$ cat src/rtl/beat_gen_if.sv
// Bus bundle for beat_gen: tap-period input side and beat/LED/bar outputs.
// The master drives the time pulse and period; the slave (beat_gen) drives the beat indications.
interface beat_gen_if #(
    parameter int PER_WIDTH = 17
);
    logic                 tp_i;
    logic [PER_WIDTH-1:0] per_i;
    logic                 per_valid_i;
    logic                 beat_o;
    logic                 downbeat_o;
    logic                 led_o;
    logic [3:0]           bar_pos_o;
    logic                 running_o;

    modport master (
        output tp_i, per_i, per_valid_i,
        input  beat_o, downbeat_o, led_o, bar_pos_o, running_o
    );

    modport slave (
        input  tp_i, per_i, per_valid_i,
        output beat_o, downbeat_o, led_o, bar_pos_o, running_o
    );
endinterface

$ cat src/rtl/beat_gen.sv
// Tempo playback: regenerates a periodic beat from a measured tap period in tp units,
// with a stretched LED pulse and bar-position / downbeat indication.
module beat_gen #(
    parameter int PER_MAX       = 62600,
    parameter int PER_WIDTH     = 17,
    parameter int PER_MIN       = 16,
    parameter int PULSE_TP      = 8192,
    parameter int BEATS_PER_BAR = 4
) (
    input  logic        clk_i,
    input  logic        rst_i,
    beat_gen_if.slave   bus
);
    localparam int LED_W = $clog2(PULSE_TP + 1);
    localparam logic [PER_WIDTH-1:0] PER_MIN_W = PER_WIDTH'(PER_MIN);
    localparam logic [PER_WIDTH-1:0] PER_MAX_W = PER_WIDTH'(PER_MAX);
    localparam logic [LED_W-1:0]     PULSE_W   = LED_W'(PULSE_TP);
    localparam logic [3:0]           BAR_LAST  = 4'(BEATS_PER_BAR - 1);

    typedef enum logic {IDLE, RUN} state_t;

    state_t               state_reg, state_next;
    logic [PER_WIDTH-1:0] per_reg, per_next;
    logic [PER_WIDTH-1:0] phase_reg, phase_next;
    logic [LED_W-1:0]     led_cnt_reg, led_cnt_next;
    logic [3:0]           bar_pos_reg, bar_pos_next;
    logic                 led_reg, led_next;
    logic                 beat_reg, beat_next;
    logic                 downbeat_reg, downbeat_next;

    logic per_ok, accept, reject, emit;

    always_comb begin
        state_next    = state_reg;
        per_next      = per_reg;
        phase_next    = phase_reg;
        led_cnt_next  = led_cnt_reg;
        bar_pos_next  = bar_pos_reg;
        led_next      = led_reg;
        emit          = 1'b0;
        per_ok        = (bus.per_i >= PER_MIN_W) && (bus.per_i < PER_MAX_W);
        accept        = bus.per_valid_i && per_ok;
        reject        = bus.per_valid_i && !per_ok;

        case (state_reg)
            IDLE: begin
                phase_next = '0;
                if (accept) begin
                    per_next     = bus.per_i;
                    bar_pos_next = '0;
                    emit         = 1'b1;
                    state_next   = RUN;
                end
            end
            RUN: begin
                if (accept) begin
                    // A tap realigns the beat to itself; a coincident tp is not counted.
                    per_next     = bus.per_i;
                    phase_next   = '0;
                    bar_pos_next = '0;
                    emit         = 1'b1;
                end else if (reject) begin
                    state_next   = IDLE;
                    per_next     = '0;
                    phase_next   = '0;
                    bar_pos_next = '0;
                end else if (bus.tp_i) begin
                    if (phase_reg + 1'b1 == per_reg) begin
                        phase_next   = '0;
                        bar_pos_next = (bar_pos_reg == BAR_LAST) ? 4'd0 : bar_pos_reg + 4'd1;
                        emit         = 1'b1;
                    end else begin
                        phase_next = phase_reg + 1'b1;
                    end
                end
            end
            default: state_next = IDLE;
        endcase

        // A beat restarts the stretch, so the tp in a beat cycle never advances led_cnt.
        if (emit) begin
            led_next     = 1'b1;
            led_cnt_next = '0;
        end else if (reject) begin
            led_next     = 1'b0;
            led_cnt_next = '0;
        end else if (bus.tp_i && led_reg) begin
            led_cnt_next = led_cnt_reg + 1'b1;
            if (led_cnt_reg + 1'b1 == PULSE_W) begin
                led_next = 1'b0;
            end
        end

        beat_next     = emit;
        downbeat_next = emit && (bar_pos_next == 4'd0);
    end

    always_ff @(posedge clk_i) begin
        if (rst_i) begin
            state_reg    <= IDLE;
            per_reg      <= '0;
            phase_reg    <= '0;
            led_cnt_reg  <= '0;
            bar_pos_reg  <= '0;
            led_reg      <= 1'b0;
            beat_reg     <= 1'b0;
            downbeat_reg <= 1'b0;
        end else begin
            state_reg    <= state_next;
            per_reg      <= per_next;
            phase_reg    <= phase_next;
            led_cnt_reg  <= led_cnt_next;
            bar_pos_reg  <= bar_pos_next;
            led_reg      <= led_next;
            beat_reg     <= beat_next;
            downbeat_reg <= downbeat_next;
        end
    end

    assign bus.beat_o     = beat_reg;
    assign bus.downbeat_o = downbeat_reg;
    assign bus.led_o      = led_reg;
    assign bus.bar_pos_o  = bar_pos_reg;
    assign bus.running_o  = (state_reg == RUN);
endmodule

$ cat src/flat_wrapper.sv
// flat-port wrapper written by rule: the top's interface ports become plain ports
module beat_gen_flat 
#(
    parameter int PER_MAX       = 62600,
    parameter int PER_WIDTH     = 17,
    parameter int PER_MIN       = 16,
    parameter int PULSE_TP      = 8192,
    parameter int BEATS_PER_BAR = 4
)
  (clk_i, rst_i, bus_tp_i, bus_per_i, bus_per_valid_i, bus_beat_o, bus_downbeat_o, bus_led_o, bus_bar_pos_o, bus_running_o);
  beat_gen_if #(.PER_WIDTH(PER_WIDTH)) bus_i ();
  input  logic clk_i;
  input  logic rst_i;
  input wire logic [$bits(bus_i.tp_i)-1:0] bus_tp_i;
  input wire logic [$bits(bus_i.per_i)-1:0] bus_per_i;
  input wire logic [$bits(bus_i.per_valid_i)-1:0] bus_per_valid_i;
  output wire logic [$bits(bus_i.beat_o)-1:0] bus_beat_o;
  output wire logic [$bits(bus_i.downbeat_o)-1:0] bus_downbeat_o;
  output wire logic [$bits(bus_i.led_o)-1:0] bus_led_o;
  output wire logic [$bits(bus_i.bar_pos_o)-1:0] bus_bar_pos_o;
  output wire logic [$bits(bus_i.running_o)-1:0] bus_running_o;
  assign bus_i.tp_i = bus_tp_i;
  assign bus_i.per_i = bus_per_i;
  assign bus_i.per_valid_i = bus_per_valid_i;
  assign bus_beat_o = bus_i.beat_o;
  assign bus_downbeat_o = bus_i.downbeat_o;
  assign bus_led_o = bus_i.led_o;
  assign bus_bar_pos_o = bus_i.bar_pos_o;
  assign bus_running_o = bus_i.running_o;
  beat_gen #(.PER_MAX(PER_MAX), .PER_WIDTH(PER_WIDTH), .PER_MIN(PER_MIN), .PULSE_TP(PULSE_TP), .BEATS_PER_BAR(BEATS_PER_BAR)) u_core (.clk_i(clk_i), .rst_i(rst_i), .bus(bus_i));
endmodule
$ cat config.mk
export PLATFORM = asap7
export DESIGN_NAME = beat_gen_flat
export DESIGN_NICKNAME = d
export VERILOG_FILES = /design/src/rtl/beat_gen_if.sv /design/src/rtl/beat_gen.sv /design/src/flat_wrapper.sv
export SDC_FILE = /design/constraint.sdc
export NUM_CORES = 1
export LEC_CHECK = 0
export ABC_CLOCK_PERIOD_IN_PS = 911
export BUFFER_PORTS_ARGS = -buffer_cell BUFx4_ASAP7_75t_R
export CAP_MARGIN = 20
export CORE_ASPECT_RATIO = 1.5
export CORE_MARGIN = 1
export CORE_UTILIZATION = 55
export CORNER = WC
export DETAILED_ROUTE_END_ITERATION = 10
export PLACE_DENSITY = 0.76
export SLEW_MARGIN = 40
export SYNTH_ARGS = -nofsm -noshare
export SYNTH_HDL_FRONTEND = slang
export SYNTH_SLANG_ARGS = --single-unit
$ cat constraint.sdc
# times in ps, capacitances in fF
create_clock -name clk_i -period 911 [get_ports clk_i]
set_clock_uncertainty 15 [all_clocks]
set_input_delay 45.55 -clock clk_i [delete_from_list [all_inputs] [get_ports clk_i]]
set_output_delay 45.55 -clock clk_i [all_outputs]
set_load 0.5 [all_outputs]
; ---- Yosys cells after proc, flatten, opt, wreduce, memory -nomap -nowiden
; Cells that the tools add are included.
[op_classes]
magnitude_cmp = 2
mux = 29
addsub = 3
n_eq_ne = 6
n_reduce_logical = 12
bitwise = 1
[ops]
columns = operator, n
row1 = two-way mux 17 bit, 7
row2 = one-hot mux 17 bit (2 select lines), 2
row3 = two-way mux 4 bit, 6
row4 = "adder 17 x 1 -> 17 bit, second input constant", 1
row5 = equality test 17 bit, 1
row6 = "greater-or-equal comparator 17 x 5 -> 1 bit, second input constant", 1
row7 = "less-than comparator 17 x 16 -> 1 bit, second input constant", 1
row8 = "adder 14 x 1 -> 14 bit, second input constant", 1
row9 = "equality test 14 bit, second input constant", 1
row10 = two-way mux 1 bit, 11
row11 = one-hot mux 4 bit (2 select lines), 1
row12 = nonzero test 3 bit, 2
row13 = logical AND 1 bit, 5
row14 = "adder 4 x 1 -> 4 bit, second input constant", 1
row15 = "equality test 4 x 2 -> 1 bit, second input constant", 1
row16 = logical NOT 4 bit, 1
row17 = "inequality test 4 bit, second input constant", 1
row18 = one-hot mux 1 bit (2 select lines), 2
row19 = AND reduction 2 bit, 2
row20 = "inequality test 3 bit, second input constant", 1
row21 = OR reduction 3 bit, 1
row22 = "inequality test 2 x 1 -> 1 bit, second input constant", 1
row23 = logical NOT 1 bit, 1
row24 = NOT 1 bit, 1
[totals]
ff_bits = 56
output_inout_bits = 8
inputBits = 21

; ---- Longest topological paths before layout
; Gate-level depths: netlist (run 1).
[depth]
word_depth = 9
mapped_depth = 12
ltp_nobuf = 8

; ---- Worst setup path after synthesis (run 1)
; OpenSTA, ideal clock, no wires.
[synth_path]
kind = register to register
from = register u_core.phase_reg[4]
to = register u_core.phase_reg[15]
slack_ps = 234.8
setup_ps = 9.2
stages_incl_launch_ff = 12
n_path_buf = 3
synth_period_minus_slack_ps = 676.2
arrival_ps = 652.0
required_time_ps = 886.8
cell_sequence = DFFHQNx1 OR4x1 BUFx3 NOR2x1 XNOR2x2 OR5x1 OR5x1 BUFx3 OA21x2 BUFx4f OA211x2 OA21x2
[synth_via]
elab_chain_len = 7
[synth_rtl]
columns = element, line_no
row1 = "start, declared", beat_gen.sv:24  ; logic [PER_WIDTH-1:0] phase_reg, phase_next;
row2 = "start signal, assigned", beat_gen.sv:111  ; phase_reg <= phase_next;
row3 = adder 17 x 1 -> 17 bit *, "beat_gen.sv:68, beat_gen.sv:73"
row4 = equality test 17 bit, beat_gen.sv:68  ; if (phase_reg + 1'b1 == per_reg) begin
row5 = two-way mux 17 bit *, beat_gen.sv:68
row6 = two-way mux 17 bit *, beat_gen.sv:67  ; end else if (bus.tp_i) begin
row7 = two-way mux 17 bit *, beat_gen.sv:62  ; end else if (reject) begin
row8 = two-way mux 17 bit *, beat_gen.sv:56  ; if (accept) begin
row9 = one-hot mux 17 bit (2 select lines) *, beat_gen.sv:45  ; case (state_reg)
; Every way passes the cells marked *; elsewhere a longest branch is shown, timed or not. The select of a mux whose other input is x is not followed.
; A chain may end at the register's enable or synchronous reset.

; ---- Worst setup path in the final report (run 1)
[layout_path]
from = register u_core.phase_reg[0]
to = register u_core.phase_reg[4]
; The elaborated chain is that of the path after synthesis.

==> results of run 1 <==
-- worst max-delay path, delay by kind of cell, from the launching register on --
family,cells,cell delay (ps)
simple gates,4,357
compound gates,3,182
flops,1,126
xor+xnor,1,67
-- placed cells by master (no fill, tap or decap) --
cell | synthesis | layout
INVx5 | 0 | 1
OAI21x1 | 7 | 7
AOI21x1 | 5 | 5
XNOR2x1 | 2 | 2
OR2x2 | 15 | 15
AND2x4 | 2 | 2
NOR2x1 | 32 | 32
XNOR2x2 | 20 | 20
AND2x2 | 26 | 26
DFFHQNx1 | 56 | 56
AOI211x1 | 1 | 1
BUFx4 | 0 | 33
NOR3x1 | 2 | 2
OA21x2 | 22 | 22
INVx1 | 38 | 38
OR3x1 | 20 | 20
NAND2x1 | 19 | 19
OR4x1 | 16 | 16
OA211x2 | 9 | 9
OR5x1 | 7 | 7
OR4x2 | 1 | 1
BUFx24 | 0 | 1
AO221x1 | 2 | 2
AND4x1 | 6 | 6
AO32x1 | 16 | 16
AND3x1 | 14 | 14
XOR2x2 | 7 | 7
AND3x2 | 9 | 9
AO21x1 | 7 | 7
CKINVDCx6p67 | 0 | 1
BUFx2 | 15 | 4
OA31x2 | 1 | 1
-- power by group through the flow --
| stage | sequential, mW | clock, mW | combinational [mW] |
|---|---|---|---|
| finish | 0.0591 | 0.0387 | 0.0127 |
| global route | 0.0592 | 0.0404 | 0.0133 |
| CTS | 0.0591 | 0.0389 | 0.0127 |
| detailed placement | 0.0616 | 0 | 0.0126 |
| global placement | 0.0616 | 0 | 0.0125 |
| floorplan | 0.0614 | 0 | 0.00967 |
-- cells by family (layout without fill, tap and decap cells) --
family,Yosys count,in the layout
and+or+nand+nor,169,169
AOI/OAI and AO/OA,70,70
buffers and inverters,60,78
DFF,56,56
xor gates and xnor gates,29,29
-- metal layers --
metal,track usage,up-vias
M1,-,1352
M2,0.189,1795
M3,0.186,146
M4,0.0189,26
M5,0.0242,2
M6,0,0
M7,0,-
-- final cells by class --
class	instances	area (sq um)	share of cell area
Inverter	38	1.66	0.0312
Clock buffer	6	0.948	0.0178
Clock inverter	2	0.452	0.00849
Multi-Input combinational cell	268	28.3	0.531
Timing Repair Buffer	32	3.15	0.0591
Tap cell	84	2.45	0.0460
Sequential cell	56	16.3	0.307
-- metrics by stage --
| step | power, mW | utilization |
|---|---|---|
| 2_1_floorplan | 0.0711 | - |
| 3_3_place_gp | 0.0741 | 0.603 |
| 3_5_place_dp | 0.0742 | 0.603 |
| 4_1_cts | 0.111 | 0.621 |
| 5_1_grt | 0.113 | 0.621 |
| 6_report | 0.111 | 0.621 |
-- cell usage after synthesis (3+ instances only) --
master / instances / share of area
OR2x2: 15 / 0.027
OA211x2: 9 / 0.022
BUFx3: 3 / 0.0055
AO21x1: 7 / 0.013
NOR2x1: 32 / 0.058
AOI21x1: 5 / 0.012
AND4x1: 6 / 0.013
NAND2x1: 19 / 0.035
OR4x1: 16 / 0.034
OA21x2: 22 / 0.047
OR3x1: 20 / 0.036
AND3x1: 14 / 0.025
BUFx2: 15 / 0.023
XOR2x2: 7 / 0.023
OR5x1: 7 / 0.017
AND2x2: 26 / 0.047
AND3x2: 9 / 0.019
DFFHQNx1: 56 / 0.34
XNOR2x2: 20 / 0.067
AO32x1: 16 / 0.039
INVx1: 38 / 0.035
OAI21x1: 7 / 0.017
-- worst paths after layout --
path	from	end	slack [ps]	depth (start not counted)
worst min-delay path	rst_i	u_core.bus.downbeat_o	4	4
worst min register to register	u_core.per_reg[16]	u_core.per_reg[16]	80	2
worst max register to register	u_core.phase_reg[0]	u_core.phase_reg[4]	160	8
worst max-delay path	u_core.phase_reg[0]	u_core.phase_reg[4]	160	8
==> results by group, run 1 <==
Timing
  • Final setup vio count: 0
  • Measured slew at the worst slew-check pin: 173 ps
  • Hold WS: 4.20 ps
  • Final worst setup slack: 160 ps
  • Fin crit share: 0.824
  • Fmax: 1330 MHz
  • Max-slew headroom: 0.459
  • RSZ-0062 raised after global routing: false
  • Setup TNS Final: 0 ps
  • Fin. Hold Viols: 0
  • Final max-slew violation count: 0
  • Crit path time final: 751 ps

Logic synthesis
  • Synthesized area: between 40 and 50 sq um
  • Total number of yosys warnings: 1
  • Compound-gate portion of the synthesized area: 0.163
  • Primary FF master, synth: DFFHQNx1
  • Syn Nets: 405
  • Post-synth cell types: 31
  • Synth async-reset ratio: 0
  • Main combinational cell family by area after synthesis: simple AND/OR/NAND/NOR gates
  • Sequential share of the synthesized area: 0.339
  • #FFs+latches synth: 56
  • Avg Cell Area, Syn: between 0.1 and 0.15 sq um
  • Simple-gate share of the synthesized area: 0.327
  • Xor/xnor share of the synthesized area: 0.0972
  • Mapped Cells: ~380
  • Post-synthesis adder-cell area fraction: 0

Clock network
  • Cts hold-fix bufs: 2
  • CTS H-tree lvls: 2
  • Max clock buf depth: 2
  • Clock sink count: between 50 and 60
  • Post-CTS sizing: 0
  • CTS tree: done
  • Clock slew at reported path FFs: 52 ps
  • CTS buffer count: 5
  • Clk Latency, worst-skew pair: ~90 ps
  • Post-CTS Setup Inserts: 0
  • CTS Root Buffer Type: BUFx4

Floorplan
  • Initial Util: 0.562
  • Die W: slightly below 10 microns
  • Die Area: ~130 sq um
  • Die height: 13.5 microns
  • Rows: 42
  • Core Area: 85.7 sq um
  • I/O Pins: 29

Route
  • M3 wire length: between 400 and 500 microns
  • Routed wire length: between 800 and 900 microns
  • DR pass1 iterations: 4
  • M2 WL: 329 microns
  • Wire length on M4: ~57 microns
  • Vias/cell: ~6.8
  • Routed wire per std cell: 1.80 microns
  • Post-route DRC: 0
  • Via count: about 3300
  • Drt initial violations: 55
  • Detail Route Antenna Nets: 0

Worst setup path
  • Crit-path cells: OR4x2, NOR2x1, XNOR2x2, OR5x1, OR5x1, OA21x2, OA211x2, OA21x2
  • Critical path endpoint category: flop
  • Max stage delay on crit path: 126 ps
  • CP arrival: just over 800 ps
  • Setup CP Type: reg -> reg
  • Critical Path RT: 985 ps
  • Critical-path top delay cell: DFFHQNx1
  • Worst-path fanout max: 14
  • Startpoint Class: flop

Global routing
  • Vias in the first global route: 3101
  • GR Util All Layers: 0.0866
  • Pin count of the biggest net entering global routing: 33
  • Overflow after GRT: 0
  • Global-route wire length before repair: about 1400 microns

Finish
  • Non-filler instance count after layout: around 500
  • FILL cells: between 500 and 600
  • Nets@finish: 422
  • Final instance area: 53.3 sq um
  • Share of cells above drive strength 1: 0.378
  • Diode count: 0
  • Area Overhead vs Synth: 10.6%

Place
  • Pre-CTS WS: 172 ps
  • Placed cell count: 476
  • DP HPWL: 637 microns
  • Placed inst area: between 50 and 60 sq um
  • Gpl congestion: 0.553
  • Buffers on Ports: 28

Pwr
  • Net switching power figure: 0.0275 mW
  • P_int: 0.0823 mW
  • Sw Share: 0.249
  • Maximum VDD drop: roughly 1200 uV
  • Seq pwr share: 0.534
  • Power share of the combinational group: 0.115
  • Clk network pwr share: 0.350
  • P per Cell Area: 2080 nW/um^2
  • LEAKAGE: between 700 and 800 nW

Run status
  • Status: completed

Min path
  • Worst hold path class: in -> reg

Flow run
  • Max Cap Violations: 0
(Power assumes the default switching activity.)
==> run 2, diff against run 1 <==
ABC_CLOCK_PERIOD_IN_PS = 600   (was 911)
CORE_UTILIZATION = 54   (was 55)
PLACE_DENSITY = 0.78   (was 0.76)
clock period = 600 ps   (was 911 ps; I/O delays follow)
==> run 2 against run 1 <==
  * The run now ends with negative setup slack unresolved
  * Clock power grew 45%
  * Final cell count increased by 14%
  * Routed wire length rose by 7.8%
  * Clock-buffer cell count did not move
  * Hold slack better by 5.3 ps
  * Global-route usage is 0.32 points higher
  * Critical path depth grew 2
==> results by group, run 2 (synthesis results as in run 1) <==
Run status
  • Status: finished with violations
  • Failing checks: negative setup slack

Worst setup path
  • Setup CP Type: reg -> reg
  • Worst-path fanout max: 8
  • Critical path endpoint category: flop
  • Startpoint Class: flop
  • CP arrival: 705 ps
  • Critical Path RT: 652 ps

Global routing
  • Global-route wire length before repair: 1540 microns
  • Vias in the first global route: 3509
  • GR Util All Layers: 0.0897
  • Pin count of the biggest net entering global routing: 24
  • Overflow after GRT: 0

Route
  • Wire length on M4: 55 microns
  • DR pass1 iterations: 3
  • Post-route DRC: 0
  • Drt initial violations: between 70 and 80
  • Via count: 3654
  • Detail Route Antenna Nets: 0
  • Routed wire length: roughly 940 microns
  • M2 WL: 337 microns
  • Routed wire per std cell: 1.70 microns
  • M3 wire length: approximately 530 microns
  • Vias/cell: between 6 and 7

Finish
  • Most frequent cells in the layout: BUFx2, DFFHQNx1, INVx1
  • Area Overhead vs Synth: 22.0%
  • Share of cells above drive strength 1: 0.478
  • Most common cell after layout, fill and taps aside: BUFx2
  • Diode count: 0
  • Nets@finish: 491
  • FILL cells: 458
  • Core Util, Final: 0.675

Clock network
  • Max clock buf depth: 2
  • CTS H-tree lvls: 2
  • Clock slew at reported path FFs: between 40 and 50 ps
  • CTS buffer count: 5
  • CTS tree: done
  • CTS Root Buffer Type: BUFx4
  • Clock sink count: 56
  • Clk Latency, worst-skew pair: 89 ps

Place
  • Buffers on Ports: 28
  • Gpl congestion: roughly 0.58
  • DP HPWL: 700 microns
  • Pre-CTS WS: -56.1 ps

Timing
  • Fin. Hold Viols: 0
  • Max-slew headroom: 0.460
  • Fin crit share: 1.09
  • Fmax: 1530 MHz
  • Crit path time final: 653 ps
  • Final setup vio count: 37
  • Setup TNS Final: -1308 ps
  • RSZ-0062 raised after global routing: true
  • Final max-slew violation count: 0
  • Measured slew at the worst slew-check pin: roughly 170 ps
  • Final worst setup slack: -52.9 ps

Pwr
  • Maximum VDD drop: 1780 uV
  • LEAKAGE: 818 nW
  • P per Cell Area: 2850 nW/um^2

Floorplan
  • Die Area: 132 sq um
  • Rows: 42
  • Die W: 9.71 microns
  • I/O Pins: 29
  • Initial Util: 0.554
  • Die height: ~14 microns
  • Core Area: between 80 and 90 sq um

Flow run
  • Max Cap Violations: 0

Min path
  • Worst hold path class: in -> reg
[run 2: stage by stage]
step / area, sq um / hold WS [ps] / std cells / total power, mW
after floorplan: 48.4 / 54.3 / 384 / 0.108
after global placement: 55.5 / 58.0 / 522 / 0.113
after detailed placement: 55.5 / 58.2 / 522 / 0.113
after CTS: 58.7 / 8.16 / 554 / 0.168
after global routing: 58.7 / 6.67 / 555 / 0.171
final: 58.7 / 9.47 / 555 / 0.168
[run 2: worst paths after layout]
check / from / endpoint / slack [ps] / cells past startpoint
setup reg to reg: u_core.phase_reg[7] / u_core.bus.bar_pos_o[3] / -53 / 10
setup / recovery: u_core.phase_reg[7] / u_core.bus.bar_pos_o[3] / -53 / 10
hold / removal: bus_tp_i / u_core.phase_reg[0] / 9 / 4
hold reg to reg: u_core.per_reg[16] / u_core.per_reg[16] / 82 / 2
[run 2: metal layers]
| metal | global-route usage | share of wire |
|---|---|---|
| M2 | 0.179 | 0.36 |
| M3 | 0.208 | 0.56 |
| M4 | 0.0193 | 0.058 |
| M5 | 0.0237 | 0.023 |
| M6 | 0 | 0 |
| M7 | 0 | 0 |
[run 2: layout make-up]
type	instances	area (sq um)	share of cell area
clock inverter	2	0.190	0.00323
inverter	38	1.66	0.0283
clock buffer	6	0.948	0.0161
tap	84	2.45	0.0417
sequential	56	16.3	0.278
multi-input combinational	269	28.7	0.489
timing repair buffer	100	8.46	0.144
[run 2: power breakdown]
part | switching (mW) | leakage [nW] | total [mW] | internal [mW]
clock network | 0.0294 | 21.3 | 0.0561 | 0.0266
logic | 0.00984 | 653 | 0.0220 | 0.0115
registers | 0.00118 | 143 | 0.0895 | 0.0882
total | 0.0405 | 818 | 0.168 | 0.126
[run 2: critical path: stages (launching register included)]
cell	delay (ps)
DFFHQNx1	91
OR4x1	68
BUFx6f	38
OR5x1	85
XNOR2x1	37
AO21x1	33
OR5x1	88
BUFx6f	42
OR4x1	50
OA211x2	61
NOR2x1	17
[run 2: timing repair]
action,4_1_cts,5_1_grt
setup endpoints to repair,38,38
resized for setup,8,0
cloned,1,0
hold buffers,19,0
hold endpoints to repair,27,0
pin swaps,31,2
setup buffers,4,1
==> run 3, diff against run 2 <==
CORE_UTILIZATION = 30   (was 54)
PLACE_DENSITY = unset   (was 0.78)
==> run 3 against run 2 <==
  * The flow still finishes with violations (negative setup slack)
  * Final cell count grew 4.9%
  * Design area grew 1.4%
  * Sequential cell count is the same
  * Global-route usage shrank 3.3 points
  * Maximum frequency grew 0.91%
  * Highest routed layer unchanged
  * Combinational power is essentially flat
  * Utilization shrank 30 points
  * Critical path depth is the same
  * Clock power shrank 18%
==> results by group, run 3 (synthesis results as in run 1) <==
Pwr
  • Sw Share: 0.267
  • P per Cell Area: roughly 2700 nW/um^2
  • Power share of the combinational group: 0.141
  • Clk network pwr share: 0.292
  • Seq pwr share: 0.567
  • Net switching power figure: 0.0422 mW
  • LEAKAGE: 812 nW
  • Tot Pwr: 0.158 mW
  • Maximum VDD drop: 979 uV
  • P_int: 0.115 mW

Global routing
  • Global-route wire length before repair: 1590 microns
  • Vias in the first global route: 3432
  • GR Util All Layers: 0.0564
  • Pin count of the biggest net entering global routing: 24
  • Overflow after GRT: 0

Clock network
  • CTS H-tree lvls: 2
  • CTS tree: done
  • Clock slew at reported path FFs: 49 ps
  • Max clock buf depth: 2
  • CTS Root Buffer Type: BUFx4
  • Clock sink count: 56
  • CTS buffer count: 5
  • Clk Latency, worst-skew pair: 89 ps

Route
  • Wire length on M4: 45 microns
  • Post-route DRC: 0
  • Via count: between 3000 and 4000
  • Vias/cell: approximately 5.9
  • Drt initial violations: 47
  • DR pass1 iterations: 3
  • Detail Route Antenna Nets: 0
  • Routed wire length: 960 microns
  • M2 WL: between 300 and 400 microns
  • M3 wire length: 547 microns
  • Routed wire per std cell: 1.65 microns

Finish
  • Final instance area: 59.5 sq um
  • Most common cell after layout, fill and taps aside: DFFHQNx1
  • Most frequent cells in the layout: DFFHQNx1, BUFx2, INVx1
  • Area Overhead vs Synth: 23.7%
  • Diode count: 0
  • Share of cells above drive strength 1: 0.474
  • Nets@finish: 488

Worst setup path
  • Critical Path RT: 655 ps
  • Max stage delay on crit path: 103 ps
  • CP top delay family: simple AND/OR/NAND/NOR gates
  • Critical-path top delay cell: DFFHQNx1
  • Critical path endpoint category: flop
  • Setup CP Type: reg -> reg
  • Worst-path fanout max: 7
  • CP Buf/Inv Count: 2
  • CP arrival: 703 ps
  • Crit-path cells: BUFx2, XOR2x2, XNOR2x2, AO21x1, OR5x1, OR5x1, BUFx6f, OR4x1, OA211x2, NOR2x1
  • Startpoint Class: flop
  • Most used cell, CP: OR5x1

Floorplan
  • Rows: 57
  • Core Area: 159 sq um
  • I/O Pins: 29
  • Die W: 12.3 microns
  • Die height: around 18 microns
  • Initial Util: 0.303
  • Die Area: 216 sq um

Timing
  • Setup TNS Final: -1207 ps
  • Fin crit share: 1.08
  • Final setup vio count: 37
  • Crit path time final: about 650 ps
  • RSZ-0062 raised after global routing: true
  • Measured slew at the worst slew-check pin: between 150 and 200 ps
  • Max-slew headroom: 0.449
  • Fmax: approximately 1500 MHz
  • Final max-slew violation count: 0
  • Hold WS: 8.88 ps
  • Final worst setup slack: -47.1 ps
  • Fin. Hold Viols: 0

Place
  • Placed inst area: approximately 56 sq um
  • Gpl congestion: 0.521
  • Pre-CTS WS: -52.7 ps
  • DP HPWL: 744 microns
  • Buffers on Ports: 28

Run status
  • Failing checks: negative setup slack
  • Status: finished with violations

Min path
  • Worst hold path class: in -> reg

Flow run
  • Max Cap Violations: 0
-- run 3: changes by cell type in the layout (fill, tap and decap cells not counted) --
cell / previous run / this run
AND3x1: 13 / 14
CKINVDCx6p67: 0 / 1
OR3x1: 20 / 19
AND3x4: 1 / 2
BUFx2: 60 / 52
AND3x2: 10 / 8
BUFx6f: 3 / 4
BUFx24: 1 / 0
BUFx3: 9 / 13
OR3x2: 0 / 1
-- run 3: worst paths after layout --
check,slack [ps],end,cells after the start,startpoint
worst min-delay path,9,u_core.phase_reg[0],4,bus_tp_i
worst max register to register,-47,u_core.bus.bar_pos_o[3],10,u_core.phase_reg[2]
worst max-delay path,-47,u_core.bus.bar_pos_o[3],10,u_core.phase_reg[2]
worst min register to register,82,u_core.per_reg[16],2,u_core.per_reg[16]
-- run 3: final cells by class --
type / instances / area (sq um)
clock buffer: 5 / 0.510
clock inverter: 3 / 0.539
fill: 809 / 99.2
inverter: 38 / 1.66
multi-input combinational: 269 / 28.8
sequential: 56 / 16.3
tap: 114 / 3.32
timing repair buffer: 97 / 8.37
-- run 3: per-stage QoR --
stage | instances | utilization
global route | 582 | 0.375
global placement | 551 | 0.356
finish | 582 | 0.375
detailed placement | 551 | 0.356
CTS | 581 | 0.374
floorplan | 384 | -
-- run 3: per-layer routing --
metal  global-route usage  vias to the layer above  part of all wire
M1                      -                     1485                 -
M2                  0.107                     1841              0.36
M3                  0.135                      105              0.57
M4                 0.0119                       26             0.047
M5                 0.0168                        0             0.027
M6                      0                        0                 0
M7                      0                        -                 0
-- run 3: power by group through the flow --
stage                     Combinational [mW]  Clock, mW  Sequential [mW]
final                                 0.0222     0.0461           0.0895
after global routing                  0.0233     0.0499           0.0897
after floorplan                       0.0145          0           0.0932
after detailed placement              0.0201          0           0.0933
after CTS                             0.0222     0.0476           0.0895
after global placement                0.0200          0           0.0933
-- run 3: repair_timing --
item                                    4_1_cts  5_1_grt
gates cloned                                  1        0
resized for setup                             6        2
hold buffers                                 19        0
pin swaps                                    13        4
setup buffers                                 2        1
endpoints found under the hold margin        27        0
endpoints found under the setup margin       36       38
-- run 3: tightest hold or removal path: cells and delay by family --
family	cells	cell delay, ps
buffers and inverters	1	45
AO/OA/AOI/OAI	1	27
AND/OR/NAND/NOR	2	32
